$ cat src/rtl/win_check_pkg.sv
// Shared constants and enums for the gomoku win-check scheduler.
// Board geometry, reach limits, direction and FSM state encodings.
package win_check_pkg;

  localparam int BOARD_DIM = 16;
  localparam int MAX_REACH = 4;
  localparam int WIN_LEN   = 5;

  typedef enum logic [1:0] {
    DIR_H,
    DIR_V,
    DIR_D,
    DIR_A
  } dir_e;

  typedef enum logic [1:0] {
    IDLE,
    SETUP,
    SCAN,
    DONE
  } state_e;

  // min(a, b) clamped to the reach limit
  function automatic logic [3:0] reach(
    input logic [3:0] a,
    input logic [3:0] b
  );
    logic [3:0] m;
    m = (a < b) ? a : b;
    return (m > 4'(MAX_REACH)) ? 4'(MAX_REACH) : m;
  endfunction

endpackage

$ cat src/rtl/win_check_scheduler_line_scan_unit.sv
// line_scan_unit: walks one direction's window, issues reads, counts run.
// Ports: load/active from FSM, dir/pointer/chess, rd_* memory, hit/last status.
module line_scan_unit
  import win_check_pkg::*;
(
  input  logic       clk,
  input  logic       rst_n,
  input  logic       load,
  input  logic       active,
  input  dir_e       dir,
  input  logic [7:0] pointer,
  input  logic [1:0] chess,
  input  logic [1:0] rd_data,
  output logic       rd_en,
  output logic [7:0] rd_addr,
  output logic       hit,
  output logic       last
);

  localparam logic [3:0] EDGE = 4'(BOARD_DIM - 1);

  logic [3:0] row;
  logic [3:0] col;
  logic [3:0] nrow;
  logic [3:0] ncol;
  logic [3:0] back;
  logic [3:0] fwd;
  logic [3:0] len;
  logic [3:0] first_row;
  logic [3:0] first_col;
  logic [3:0] step_row;
  logic [3:0] step_col;

  logic [3:0] cur_row;
  logic [3:0] cur_col;
  logic [3:0] rem;
  logic       valid;
  logic [2:0] run;
  logic       match;

  assign row  = pointer[7:4];
  assign col  = pointer[3:0];
  assign nrow = EDGE - row;
  assign ncol = EDGE - col;

  // Reach is bounded by the edge, so first cell never wraps.
  always_comb begin
    back      = 4'd0;
    fwd       = 4'd0;
    first_row = row;
    first_col = col;
    unique case (dir)
      DIR_H: begin
        back      = reach(col, col);
        fwd       = reach(ncol, ncol);
        first_col = col - back;
      end
      DIR_V: begin
        back      = reach(row, row);
        fwd       = reach(nrow, nrow);
        first_row = row - back;
      end
      DIR_D: begin
        back      = reach(row, col);
        fwd       = reach(nrow, ncol);
        first_row = row - back;
        first_col = col - back;
      end
      DIR_A: begin
        back      = reach(nrow, col);
        fwd       = reach(row, ncol);
        first_row = row + back;
        first_col = col - back;
      end
    endcase
  end

  assign len = back + fwd + 4'd1;

  always_comb begin
    step_row = cur_row;
    step_col = cur_col;
    unique case (dir)
      DIR_H: step_col = cur_col + 4'd1;
      DIR_V: step_row = cur_row + 4'd1;
      DIR_D: begin
        step_row = cur_row + 4'd1;
        step_col = cur_col + 4'd1;
      end
      DIR_A: begin
        step_row = cur_row - 4'd1;
        step_col = cur_col + 4'd1;
      end
    endcase
  end

  assign rd_en   = active && (rem != 4'd0);
  assign last    = active && (rem == 4'd0);
  assign rd_addr = {cur_row, cur_col};
  assign match   = valid && (rd_data == chess);
  assign hit     = active && match && (run >= 3'(WIN_LEN - 1));

  always_ff @(posedge clk or negedge rst_n) begin
    if (!rst_n) begin
      cur_row <= 4'd0;
      cur_col <= 4'd0;
      rem     <= 4'd0;
      valid   <= 1'b0;
      run     <= 3'd0;
    end else if (load) begin
      cur_row <= first_row;
      cur_col <= first_col;
      rem     <= len;
      valid   <= 1'b0;
      run     <= 3'd0;
    end else if (active) begin
      valid <= rd_en;
      if (rd_en) begin
        rem <= rem - 4'd1;
        // hold on the last cell so the address stays on the board
        if (rem != 4'd1) begin
          cur_row <= step_row;
          cur_col <= step_col;
        end
      end
      if (valid) begin
        if (rd_data == chess) begin
          if (run != 3'(WIN_LEN))
            run <= run + 3'd1;
        end else begin
          run <= 3'd0;
        end
      end
    end else begin
      valid <= 1'b0;
    end
  end

endmodule

$ cat src/rtl/win_check_scheduler.sv
// Win-check scheduler: scans the 4 lines through the last move for 5-in-a-row.
// Ports: start/pointer/chess request, rd_* board memory, busy/done/win/win_dir.
module win_check_scheduler
  import win_check_pkg::*;
(
  input  logic       clk,
  input  logic       reset_n,
  input  logic       start,
  input  logic [7:0] pointer,
  input  logic [1:0] chess,
  output logic       rd_en,
  output logic [7:0] rd_addr,
  input  logic [1:0] rd_data,
  output logic       busy,
  output logic       done,
  output logic       win,
  output logic [1:0] win_dir
);

  state_e     state_q;
  state_e     state_d;
  dir_e       dir_q;
  dir_e       win_dir_q;
  logic [7:0] ptr_q;
  logic [1:0] color_q;
  logic       win_q;
  logic       accept;
  logic       hit;
  logic       last;

  assign accept  = (state_q == IDLE) && start;
  assign busy    = (state_q != IDLE);
  assign done    = (state_q == DONE);
  assign win     = win_q;
  assign win_dir = win_dir_q;

  line_scan_unit u_scan (
    .clk     (clk),
    .rst_n   (reset_n),
    .load    (state_q == SETUP),
    .active  (state_q == SCAN),
    .dir     (dir_q),
    .pointer (ptr_q),
    .chess   (color_q),
    .rd_data (rd_data),
    .rd_en   (rd_en),
    .rd_addr (rd_addr),
    .hit     (hit),
    .last    (last)
  );

  always_comb begin
    state_d = state_q;
    unique case (state_q)
      IDLE: begin
        if (start)
          state_d = (chess == 2'd0) ? DONE : SETUP;
      end
      SETUP: state_d = SCAN;
      SCAN: begin
        if (hit)
          state_d = DONE;
        else if (last)
          state_d = (dir_q == DIR_A) ? DONE : SETUP;
      end
      DONE: state_d = IDLE;
      default: state_d = IDLE;
    endcase
  end

  always_ff @(posedge clk or negedge reset_n) begin
    if (!reset_n) begin
      state_q   <= IDLE;
      dir_q     <= DIR_H;
      ptr_q     <= 8'd0;
      color_q   <= 2'd0;
      win_q     <= 1'b0;
      win_dir_q <= DIR_H;
    end else begin
      state_q <= state_d;
      if (accept) begin
        ptr_q     <= pointer;
        color_q   <= chess;
        dir_q     <= DIR_H;
        win_q     <= 1'b0;
        win_dir_q <= DIR_H;
      end
      if (state_q == SCAN) begin
        if (hit) begin
          win_q     <= 1'b1;
          win_dir_q <= dir_q;
        end else if (last && dir_q != DIR_A) begin
          dir_q <= dir_e'(dir_q + 2'd1);
        end
      end
    end
  end

endmodule

$ cat config.mk
export PLATFORM = asap7
export DESIGN_NAME = win_check_scheduler
export DESIGN_NICKNAME = d
export VERILOG_FILES = /design/src/rtl/win_check_pkg.sv /design/src/rtl/win_check_scheduler_line_scan_unit.sv /design/src/rtl/win_check_scheduler.sv
export SDC_FILE = /design/constraint.sdc
export NUM_CORES = 1
export LEC_CHECK = 0
export ABC_AREA = 1
export CORE_MARGIN = 1
export CORE_UTILIZATION = 69
export CORNER = BC
export DETAILED_ROUTE_END_ITERATION = 6
export DONT_BUFFER_PORTS = 1
export PLACE_DENSITY_LB_ADDON = 0.1
export SETUP_SLACK_MARGIN = 40.0
export SYNTH_ARGS = -nofsm -noshare
export SYNTH_HDL_FRONTEND = slang
export SYNTH_SLANG_ARGS = --single-unit
$ cat constraint.sdc
# times in ps, capacitances in fF
create_clock -name clk -period 620 [get_ports clk]
set_clock_uncertainty 15 [all_clocks]
set_input_delay 31 -clock clk [delete_from_list [all_inputs] [get_ports clk]]
set_output_delay 31 -clock clk [all_outputs]
set_load 5 [all_outputs]
# Word level (Yosys, flattened, before mapping)
# Index checks and enable logic that the tools add are counted.
# classes
n_addsub,16
n_lt_le_gt_ge,13
n_eq_ne,13
mux,52
n_reduce_logical,26
# ops
cell,count
two-way mux 4 bit,24
"> comparator 4 x 3 -> 1 bit, second input constant",8
case mux 4 bit (4 select lines),2
two-way mux 2 bit,12
case mux 4 bit (3 select lines),2
subtractor 4 bit,5
less-than comparator 4 bit,4
two-way mux 3 bit,5
"adder 4 x 1 -> 4 bit, second input constant",3
nonzero test 2 bit,6
adder 4 bit,2
"== test 2 bit, second input constant",4
case mux 2 bit (4 select lines),1
case mux 4 bit (2 select lines),1
AND reduction 4 bit,2
"subtractor 4 x 1 -> 4 bit, second input constant",2
"subtractor 4 bit, first input constant",2
logical AND 1 bit,7
logical NOT 2 bit,3
"!= test 3 bit, second input constant",2
two-way mux 1 bit,5
"== test 2 x 1 -> 1 bit, second input constant",2
logical NOT 4 bit,1
"!= test 2 bit, second input constant",2
12 further kinds,13
# totals
regBits,33
out_inout_bits,14

# Logic depth before layout (Yosys ltp)
# Gate-level depths: netlist of the first run.
# depth
depth_word,9
mapped_depth,18
ltp_nobuf,16

# Cells and area by module
# A second synthesis of the first run with hierarchy kept.
# unflattened
hier_cells,424
hier_area_um2,49.091
# modules_own_cells
mod,n_inst,cells_per_inst,area_per_inst_um2,seq_area_each_um2
line_scan_unit,1,331,36.115,6.065
win_check_scheduler,1,93,12.976,6.444

# Least setup slack after synthesis of the first run
# OpenSTA, ideal clock, no wires.
# synth_path
kind,flip-flop to flip-flop
start,register ptr_q[5]
end,register u_scan.cur_col[2]
setup_ps,15.4
arrival_ps,297.2
t_required_ps,589.6
path_slack_ps,292.5
stages_incl_launch_ff,17
n_path_buf,0
period_less_slack_ps,327.5
cell_sequence,DFFASRHQNx1 > INVx2 > NOR2x1 > OAI21x1 > AOI21x1 > NAND2x1 > NAND2x2 > NAND2x1 > OAI21x1 > NAND2x1 > FAx1 > INVx1 > OR2x2 > AND3x1 > XOR2x2 > AO21x1 > OAI21x1
# synth_via
elab_chain_cells,8
# synth_rtl
item,line_no,text
start: declaration,win_check_scheduler.sv:24,logic [7:0] ptr_q;
start signal: assignment,win_check_scheduler.sv:82,ptr_q <= pointer;
subtractor 4 bit,win_check_scheduler_line_scan_unit.sv:43,assign nrow = EDGE - row;
less-than comparator 4 bit,win_check_pkg.sv:29,m = (a < b) ? a : b;
two-way mux 4 bit,win_check_pkg.sv:29,
> comparator 4 x 3 -> 1 bit,win_check_pkg.sv:30,return (m > 4'(MAX_REACH)) ? 4'(MAX_REACH) : m;
two-way mux 4 bit,win_check_pkg.sv:30,
subtractor 4 bit,win_check_scheduler_line_scan_unit.sv:73,first_col = col - back;
case mux 4 bit (3 select lines) *,win_check_scheduler_line_scan_unit.sv:52,unique case (dir)
two-way mux 4 bit *,win_check_scheduler_line_scan_unit.sv:110,end else if (load) begin
end signal: assignment,win_check_scheduler_line_scan_unit.sv:112,cur_col <= first_col;
end signal: assignment,win_check_scheduler_line_scan_unit.sv:123,cur_col <= step_col;
end: declaration,win_check_scheduler_line_scan_unit.sv:35,logic [3:0] cur_col;
# Mark *: on every way between the ends. The rest lies on a longest branch, timed or not.
# A chain may end at the register's enable or synchronous reset.

# Worst setup path after layout of the first run
# Same ends and word-level chain as after synthesis.

==> run_results.csv, run 1 <==
group,metric,value,unit
run_status,status,"finished, final reports clean",
clock_network,clock-sinks,33,
placement,hpwl,689,um
critical_path,crit_start,"ptr_q[5]",
cells_and_area,fill_cells,361,
die,initial_core_util,71.3,%
critical_path,path_cells,"INVx2 -> NOR2x1 -> OAI21x1 -> AOI21x1 -> NAND2x1 -> NAND2x2 -> NAND2x1 -> OAI21x1 -> NAND2x1 -> FAx1 -> INVx1 -> OR2x2 -> AND3x1 -> XOR2x2 -> AO21x1 -> OAI21x1",
sta,finalHoldViolations,0,
die,placement_rows,30,
logic_synthesis,ys_async_sr_fraction,100,%
flow_run,maxCapViolations,0,
cells_and_area,area_growth,8.65,%
logic_synthesis,synth_top_area_share,26.0,%
cells_and_area,num_antenna_cells,0,
critical_path,worst_ep_arrival_time,411,ps
power_and_ir_drop,power,913,uW
die,fp.dieH,10.3,um
die,num_io_pins,29,
logic_synthesis,post_synth_main_area_contributors,"DFFASRHQNx1, NAND2x1, NOR2x1, AO21x1, OAI21x1",
clock_network,clockBufferDepth,2,
logic_synthesis,syn-mean-instance-area,0.120,um2
critical_path,crit_type,"register to register",
logic_synthesis,ys_top_cells_by_count,"INVx1, NAND2x1, NOR2x1",
clock_network,cts_setup_buffers,0,
drt,drc,0,
sta,fmax,2500,MHz
sta,maxSlewViolCount,0,
logic_synthesis,synthDistinctLibCells,43,
clock_network,cts_tree,"built",
cells_and_area,final_area,52.2,um2
clock_network,numCtsBuffers,5,
logic_synthesis,synth_area,48.0,um2
logic_synthesis,yosys_warnings,1,
cells_and_area,nets,474,
cells_and_area,drive_gt1_share,21.9,%
critical_path,cpPeakStageDelay,86,ps
drt,drt-wirelength-per-cell,1.75,um
clock_network,insertion_delay,39,ps
global_route,grt_max_degree,34,
sta,setup_viol,0,
critical_path,critPathMaxFanout,12,
die,core_area,67.4,um2
sta,fin_tns_setup,0,ps
logic_synthesis,synthFlopType,"DFFASRHQNx1",
sta,rsz0062_at_grt,"false",
drt,via_per_inst,6.96,
critical_path,required,631,ps
placement,portBuffers,0,
critical_path,cp-end-kind,"register",
clock_network,h-tree-depth,2,
cells_and_area,final_cells,516,
sta,fin_crit_sh,64.5,%
critical_path,reg2reg_from,"ptr_q[5]",
drt,ant_nets,0,
sta,holdWs,1.75,ps
drt,first_iter_violations,80,
sta,tightest_slew,145,ps
sta,relSlewSlack,54.7,%
drt,dr.pass1.iters,4,
logic_synthesis,synth-seq-area-share,26.0,%
die,die_w,10.3,um
critical_path,worstReg2RegEnd,"u_scan.cur_col[2]",
clock_network,clockRootBuffer,"BUFx2",
global_route,track_usage,10.6,%
logic_synthesis,yosysTopAreaCell,"DFFASRHQNx1",
critical_path,ff2ff_setup_slack,220,ps
logic_synthesis,synth_seq_cells,33,
clock_network,cts.clk_slew.worst_paths,25,ps
power_and_ir_drop,power.density,17500,mW/mm2
global_route,grt_pass1_wl,1.50,mm
placement,routabilityCongestion,0.560,
drt,dr_total_vias,3593,
global_route,grt_pass1_vias,3292,
critical_path,critPathLaunchType,"register",
critical_path,r2r_cells,16,
global_route,globalRoute.totalOverflow,0,
logic_synthesis,netlist_instances,401,
sta,min_period,400,ps
hold_path,hp-class,"primary input to async pin",
die,dieArea,107,um2
placement,dp_cells,477,
power_and_ir_drop,vdd_drop_max,4.07,mV
placement,placed_area,49.3,um2
power_and_ir_drop,p_leak,0.0281,uW
drt,routed_wl,905,um
critical_path,cpMaxStageDelayCell,"DFFASRHQNx1",
## repair_timing
action / in CTS / in global routing
hold buffers: 31 / 0
gates resized for setup: 0 / 0
setup endpoints to repair: 0 / 0
endpoints found under the hold margin: 45 / 0
## cells in the final DEF (no fill, tap or decap), types with 19 or more instances in the layout
cell         netlist  layout
AND3x1            19      19
AO21x1            38      38
AOI21x1           23      23
BUFx2              4      37
DFFASRHQNx1       33      33
INVx1             52      52
NAND2x1           52      52
NOR2x1            48      48
OAI21x1           27      27
TIEHIx1            1      33
## cells by family (layout without fill, tap and decap cells)
kind of cell               after synthesis  count (layout)  share of synthesized area, %
DFF                                     33              33                          26.0
and+or+nand+nor                        152             152                          29.4
xor gates and xnor gates                14              14                          4.73
adders and majority gates                6               6                          2.25
AOI/OAI and AO/OA                      119             119                          27.4
other                                    1              33                        0.0910
buffers and inverters                   76              99                          10.0
## power by group
part           total, uW  switching, uW  internal (uW)
sequential           207           82.0            125
combinational        656            377            278
clock               50.7           29.7           21.0
## final cells by class
cell class	count	area, um2	area share, %
Sequential cell	33	12.5	24.0
Clock inverter	1	0.0729	0.140
Tap cell	60	1.75	3.35
Tie cell	33	1.44	2.77
Multi-Input combinational cell	291	30.7	58.7
Inverter	60	2.89	5.53
Timing Repair Buffer	31	2.26	4.33
Clock buffer	7	0.612	1.17
## how the worst max path moves through the flow
| stage | endpoint | cells after the start |
|---|---|---|
| 3_3_place_gp | u_scan.cur_col[2] | 16 |
| 4_1_cts | u_scan.cur_col[2] | 16 |
| 2_1_floorplan | u_scan.cur_col[2] | 16 |
| 5_1_grt | u_scan.cur_col[2] | 16 |
| 3_5_place_dp | u_scan.cur_col[2] | 16 |
| 6_report | u_scan.cur_col[2] | 16 |
## flip-flops by register name, summed over array words and instances (netlist names)
| signal | flops |
|---|---|
| dir_q | 2 |
| u_scan.valid | 1 |
| win_dir | 2 |
| u_scan.rem | 4 |
| state_q | 2 |
| u_scan.run | 3 |
| u_scan.cur_row | 4 |
| color_q | 2 |
| u_scan.cur_col | 4 |
| win | 1 |
| ptr_q | 8 |
## critical path, delay by kind of cell (launching register included)
family	cells	cell delay (ps)
and+or+nand+nor	7	115
AOI/OAI and AO/OA	5	74
adders and majority gates	1	20
DFF	1	86
buffers and inverters	2	53
xor gates and xnor gates	1	20
## routing by layer
layer / up-vias / wire (um) / share of wire (%) / global-route usage [%]
M5: 0 / 22 / 2.4 / 2.24
M6: 0 / 0 / 0 / 0
M7: - / 0 / 0 / 0
M3: 238 / 475 / 52 / 23.5
M2: 1957 / 313 / 35 / 22.5
M4: 29 / 94 / 10 / 2.94
M1: 1369 / - / - / -
## metrics by stage
stage          utilization, %  setup WS, ps
2_1_floorplan               -           292
3_3_place_gp             73.1           234
3_5_place_dp             73.1           227
4_1_cts                  77.5           222
5_1_grt                  77.5           209
6_report                 77.5           220
Note: power is estimated with default switching activity, not from simulation.
==> run 2, diff against run 1 <==
--- a/config.mk
+++ b/config.mk
@@ -5,9 +5,9 @@
 export SDC_FILE = /design/constraint.sdc
 export NUM_CORES = 1
 export LEC_CHECK = 0
-export ABC_AREA = 1
+export ABC_AREA = 0
 export CORE_MARGIN = 1
-export CORE_UTILIZATION = 69
+export CORE_UTILIZATION = 64
 export CORNER = BC
 export DETAILED_ROUTE_END_ITERATION = 6
 export DONT_BUFFER_PORTS = 1
==> constraint.sdc (replaced) <==
# times in ps, capacitances in fF
create_clock -name clk -period 407 [get_ports clk]
set_clock_uncertainty 15 [all_clocks]
set_input_delay 20.35 -clock clk [delete_from_list [all_inputs] [get_ports clk]]
set_output_delay 20.35 -clock clk [all_outputs]
set_load 5 [all_outputs]
==> run 2 against run 1 <==
Combinational power is 52% higher. Largest power group unchanged. Register-to-register slack lost 170 ps. Cell count shrank 4.5%. Synthesized cell count shrank 14%. Die area is 3.1% lower. Sequential power is 26% higher. Sequential cell count unchanged. Routed wire length grew 0.22%.
==> run_results.csv, run 2 <==
group,metric,value,unit
power_and_ir_drop,vdd_drop_max,5.86,mV
global_route,track_usage,10.9,%
critical_path,path_cells,"BUFx3 -> AO21x1 -> AO221x1 -> AND2x2 -> NOR2x1 -> AO221x1 -> AO21x2 -> NAND2x1 -> FAx1 -> XOR2x2 -> AND2x2 -> XNOR2x2 -> OA21x2 -> OA21x2",
logic_synthesis,syn-mean-instance-area,0.125,um2
power_and_ir_drop,p_leak,0.0273,uW
cells_and_area,regMostFlops,"ptr_q",
die,placement_rows,30,
drt,drc,0,
power_and_ir_drop,pwr-share-seq,19.5,%
sta,tightest_slew,175,ps
logic_synthesis,yosys_warnings,1,
critical_path,cpMaxStageDelayCell,"DFFASRHQNx1",
critical_path,crit_type,"register to register",
sta,maxSlewViolCount,0,
critical_path,crit_family,"compound AO/OA/AOI/OAI gates",
placement,post-place-ws,36.3,ps
global_route,globalRoute.totalOverflow,0,
global_route,grt_max_degree,34,
die,num_io_pins,29,
die,die_w,10.2,um
power_and_ir_drop,clockPowerShare,5.5,%
critical_path,critPathMaxFanout,5,
placement,routabilityCongestion,0.543,
cells_and_area,nets,451,
placement,portBuffers,0,
logic_synthesis,synth_top_area_share,29.2,%
sta,finalHoldViolations,0,
drt,dr_total_vias,3571,
global_route,grt_pass1_vias,3074,
sta,setup_ws,48.1,ps
clock_network,insertion_delay,41,ps
clock_network,clock-sinks,33,
global_route,grt_pass1_wl,1.44,mm
sta,fin_crit_sh,88.2,%
die,fp.dieH,10.2,um
critical_path,worst-path-buf-inv,1,
clock_network,h-tree-depth,2,
logic_synthesis,ys_top_cells_by_count,"AO21x1, DFFASRHQNx1, INVx1",
placement,hpwl,618,um
critical_path,critPathLaunchType,"register",
power_and_ir_drop,p_switching,641,uW
drt,routed_wl,907,um
cells_and_area,drive_gt1_share,34.6,%
logic_synthesis,yosysTopAreaCell,"DFFASRHQNx1",
logic_synthesis,netlist_instances,344,
logic_synthesis,ys_async_sr_fraction,100,%
clock_network,clockRootBuffer,"BUFx2",
clock_network,clockBufferDepth,2,
clock_network,cts.clk_slew.worst_paths,30,ps
cells_and_area,final_cell_mix,"BUFx2, AO21x1, INVx1, DFFASRHQNx1, TIEHIx1",
run_status,status,"finished, final reports clean",
power_and_ir_drop,p_int,695,uW
drt,via_per_inst,7.24,
drt,dr.pass1.iters,2,
clock_network,cts_tree,"built",
logic_synthesis,synthDistinctLibCells,42,
critical_path,worst_ep_arrival_time,371,ps
critical_path,cp-end-kind,"register",
logic_synthesis,yosysMostFrequentCell,"AO21x1",
cells_and_area,final_area,50.4,um2
hold_path,hp-class,"primary input to register",
sta,min_period,359,ps
drt,drt-wirelength-per-cell,1.84,um
logic_synthesis,synth_area,42.9,um2
power_and_ir_drop,comb_power_share,75.0,%
critical_path,required,420,ps
die,dieArea,104,um2
sta,setup_viol,0,
logic_synthesis,synthFlopType,"DFFASRHQNx1",
cells_and_area,num_antenna_cells,0,
sta,holdWs,1.63,ps
logic_synthesis,synth-seq-area-share,29.2,%
power_and_ir_drop,power.density,26500,mW/mm2
clock_network,numCtsBuffers,5,
cells_and_area,area_growth,17.5,%
power_and_ir_drop,power,1340,uW
sta,rsz0062_at_grt,"false",
die,initial_core_util,64.9,%
logic_synthesis,post_synth_main_area_contributors,"DFFASRHQNx1, AO21x1, NAND2x1, NOR2x1, AND3x1",
critical_path,cpPeakStageDelay,57,ps
drt,ant_nets,0,
sta,fmax,2790,MHz
drt,first_iter_violations,50,
sta,fin_tns_setup,0,ps
logic_synthesis,synth_seq_cells,33,
flow_run,maxCapViolations,0,
placement,placed_area,44.9,um2
sta,relSlewSlack,45.2,%
cells_and_area,layout_commonest_cell,"BUFx2",
die,core_area,66.0,um2
cells_and_area,largest_register_ffs,8,
power_and_ir_drop,netSwitchingFraction,48.0,%
-- run 2: cell count changes after synthesis, sizes merged, moves of 11 or more --
cell,change
INV,-25
OA211,+11
NAND2,-30
AOI21,-14
OR3,+14
NOR2,-28
OAI21,-15
-- run 2: final timing paths --
| path | slack, ps | end | from | depth (start not counted) |
|---|---|---|---|---|
| max | 48 | u_scan.cur_col[2] | ptr_q[7] | 14 |
| min | 2 | color_q[0] | chess[0] | 4 |
| max reg2reg | 48 | u_scan.cur_col[2] | ptr_q[7] | 14 |
| min reg2reg | 23 | win | win | 1 |
| max in group asynchronous | 347 | u_scan.rem[3] | reset_n | 3 |
| min in group asynchronous | 2 | u_scan.cur_row[3] | reset_n | 3 |
-- run 2: per-stage QoR --
step	util, %	cells
after global placement	67.9	423
final	76.3	493
after CTS	74.9	483
after detailed placement	67.9	423
after global routing	76.3	493
after floorplan	-	376
-- run 2: cell type report --
type                    instances  area, um2
repair buffers                 72       5.74
tie cells                      33       1.44
well taps                      60       1.75
inverters                      35       1.56
fillers                       345       15.7
clock inverters                 3      0.262
multi-input cells             252       26.7
clock buffers                   5      0.365
flip-flops and latches         33       12.5
-- run 2: worst register-to-register path: stages (launching register included) --
cell         delay, ps
DFFASRHQNx1         57
BUFx3               23
AO21x1              17
AO221x1             24
AND2x2              19
NOR2x1              13
AO221x1             27
AO21x2              18
NAND2x1             11
FAx1                25
XOR2x2              31
AND2x2              15
XNOR2x2             20
OA21x2              14
OA21x2              15
-- run 2: cells by family after synthesis --
family | share of synthesized area (%)
AOI/OAI and AO/OA | 31.3
xor gates and xnor gates | 4.15
adders and majority gates | 3.13
buffers and inverters | 8.40
DFF | 29.2
other | 0.102
and+or+nand+nor | 23.7
-- run 2: power by group through the flow --
stage          clock network, uW  logic, uW  registers, uW
2_1_floorplan                  0        876            246
3_3_place_gp                   0        878            282
3_5_place_dp                   0        885            284
4_1_cts                     72.1        963            264
5_1_grt                     75.6       1040            264
6_report                    73.1       1000            261
-- run 2: per-layer routing --
layer	part of all wire [%]	wire length (um)	track usage, %	vias to the layer above
M1	-	-	-	1340
M2	35	313	24.9	1934
M3	52	470	23.3	265
M4	11	100	2.50	32
M5	2.5	23	2.06	0
M6	0	0	0	0
M7	0	0	0	-
-- run 2: timing repair --
| item | CTS | global route |
|---|---|---|
| pin swaps | 0 | 1 |
| hold endpoints to repair | 45 | 1 |
| endpoints found under the setup margin | 1 | 1 |
| resized for setup | 0 | 1 |
| hold buffers | 45 | 1 |
| setup buffers | 7 | 9 |
==> run 3, diff against run 2 <==
--- a/config.mk
+++ b/config.mk
@@ -6,8 +6,9 @@
 export NUM_CORES = 1
 export LEC_CHECK = 0
 export ABC_AREA = 0
+export CORE_ASPECT_RATIO = 1.4
 export CORE_MARGIN = 1
-export CORE_UTILIZATION = 64
+export CORE_UTILIZATION = 58
 export CORNER = BC
 export DETAILED_ROUTE_END_ITERATION = 6
 export DONT_BUFFER_PORTS = 1
==> run 3 against run 2 <==
Global-route usage down 0.65 points. Cell count grew 3.7%. First-iteration DRC count increased by 88%. Register-to-register slack is essentially flat. Count of clock-buffer cells in the layout is 1 higher. Design area is 1.9% higher. Clock power grew 7.3%. Non-clock buffer count grew 5. Combinational power about the same. Largest power group unchanged. Highest routed layer unchanged.
==> run_results.csv, run 3 (synthesis gave the netlist of run 2 again) <==
group,metric,value,unit
die,die_w,9.27,um
global_route,grt_pass1_vias,3181,
critical_path,r2r_cells,14,
die,dieArea,113,um2
cells_and_area,num_antenna_cells,0,
drt,ant_nets,0,
critical_path,reg2reg_from,"ptr_q[7]",
sta,fin_tns_setup,0,ps
clock_network,clockBufferDepth,2,
cells_and_area,layout_commonest_cell,"BUFx2",
drt,first_iter_violations,94,
clock_network,clockRootBuffer,"BUFx2",
hold_path,hp-class,"primary input to register",
critical_path,worst_ep_arrival_time,369,ps
cells_and_area,drive_gt1_share,35.5,%
die,placement_rows,37,
placement,portBuffers,0,
drt,routed_wl,939,um
critical_path,crit_type,"register to register",
sta,fmax,2790,MHz
placement,hpwl,666,um
cells_and_area,regMostFlops,"ptr_q",
critical_path,required,418,ps
critical_path,worstReg2RegEnd,"u_scan.cur_col[2]",
critical_path,ff2ff_setup_slack,49,ps
global_route,globalRoute.totalOverflow,0,
critical_path,cpMaxStageDelayCell,"DFFASRHQNx1",
clock_network,clock-sinks,33,
sta,setup_viol,0,
clock_network,cts.clk_slew.worst_paths,26,ps
sta,fin_crit_sh,88.1,%
global_route,grt_max_degree,34,
drt,dr.pass1.iters,4,
die,core_area,72.3,um2
flow_run,maxCapViolations,0,
sta,min_period,358,ps
cells_and_area,largest_register_ffs,8,
die,fp.dieH,12.2,um
drt,dr_total_vias,3463,
run_status,status,"finished, final reports clean",
cells_and_area,area_growth,19.7,%
drt,via_per_inst,6.78,
sta,relSlewSlack,48.4,%
critical_path,cp-end-kind,"register",
cells_and_area,fill_cells,398,
critical_path,critPathMaxFanout,4,
power_and_ir_drop,vdd_drop_max,5.66,mV
clock_network,insertion_delay,40,ps
die,initial_core_util,59.3,%
sta,maxSlewViolCount,0,
sta,tightest_slew,165,ps
power_and_ir_drop,power.density,26500,mW/mm2
clock_network,h-tree-depth,2,
clock_network,numCtsBuffers,5,
hold_path,worstHoldPathCells,4,
die,num_io_pins,29,
hold_path,hp-start,"rd_data[1]",
drt,drt-wirelength-per-cell,1.84,um
cells_and_area,final_cell_mix,"BUFx2, AO21x1, DFFASRHQNx1, TIEHIx1, INVx1",
drt,drc,0,
critical_path,path_cells,"BUFx3 -> INVx2 -> OA211x2 -> AO21x1 -> OA211x2 -> AO221x1 -> AO21x2 -> NAND2x1 -> FAx1 -> XOR2x2 -> AND2x2 -> XNOR2x2 -> OA21x2 -> OA21x2",
cells_and_area,nets,456,
sta,rsz0062_at_grt,"false",
critical_path,critPathLaunchType,"register",
global_route,grt_pass1_wl,1.49,mm
hold_path,whs_endpoint,"u_scan.run[2]",
power_and_ir_drop,p_leak,0.0279,uW
global_route,track_usage,10.2,%
sta,finalHoldViolations,0,
cells_and_area,postLayoutCoreUtil,71.0,%
clock_network,cts_tree,"built",
placement,routabilityCongestion,0.568,
critical_path,cpPeakStageDelay,55,ps
==> run 3: worst max-delay path by stage <==
stage / startpoint / endpoint / cells past startpoint
6_report: ptr_q[7] / u_scan.cur_col[2] / 14
3_5_place_dp: ptr_q[3] / u_scan.cur_col[2] / 13
4_1_cts: ptr_q[7] / u_scan.cur_col[2] / 14
5_1_grt: ptr_q[7] / u_scan.cur_col[2] / 14
3_3_place_gp: ptr_q[3] / u_scan.cur_col[2] / 13
2_1_floorplan: ptr_q[7] / u_scan.cur_col[2] / 13
==> run 3: layout make-up <==
| class | instances | area, um2 | area share [%] |
|---|---|---|---|
| inverter | 35 | 1.57 | 3.07 |
| tie | 33 | 1.44 | 2.81 |
| clock buffer | 6 | 0.598 | 1.16 |
| tap | 74 | 2.16 | 4.20 |
| multi-input combinational | 252 | 26.7 | 52.1 |
| clock inverter | 1 | 0.0729 | 0.142 |
| sequential | 33 | 12.5 | 24.4 |
| timing repair buffer | 77 | 6.24 | 12.2 |
==> run 3: timing repair <==
item | CTS | global route
setup buffers | 10 | 12
endpoints found under the setup margin | 1 | 1
endpoints found under the hold margin | 45 | 2
pin swaps | 0 | 2
resized for setup | 0 | 2
hold buffers | 44 | 2
==> run 3: stage by stage <==
step	hold slack, ps	instance area (um2)	setup WS, ps	total power [uW]	instances
2_1_floorplan	-11.6	44.3	63.0	1120	376
3_3_place_gp	-10.8	45.3	42.4	1170	436
3_5_place_dp	-10.8	45.3	36.6	1170	436
4_1_cts	0.0652	50.1	40.5	1320	497
5_1_grt	0.562	51.3	40.0	1400	511
6_report	3.05	51.3	48.6	1360	511
==> run 3: worst max-delay path, delay by kind of cell, from the launching register on <==
family                     cells  cell delay, ps
adders and majority gates      1              21
xor gates and xnor gates       2              49
AOI/OAI and AO/OA              7             146
DFF                            1              55
buffers and inverters          2              29
and+or+nand+nor                2              28
==> run 3: layer usage <==
| layer | routed length [um] | GRT usage (%) |
|---|---|---|
| M7 | 0 | 0 |
| M6 | 0 | 0 |
| M5 | 34 | 3.52 |
| M4 | 78 | 2.26 |
| M3 | 530 | 23.9 |
| M2 | 296 | 19.8 |
==> run 3: report_power, final <==
part           switching (uW)  internal [uW]
clock network            44.0           34.4
registers                70.1            191
logic                     525            493
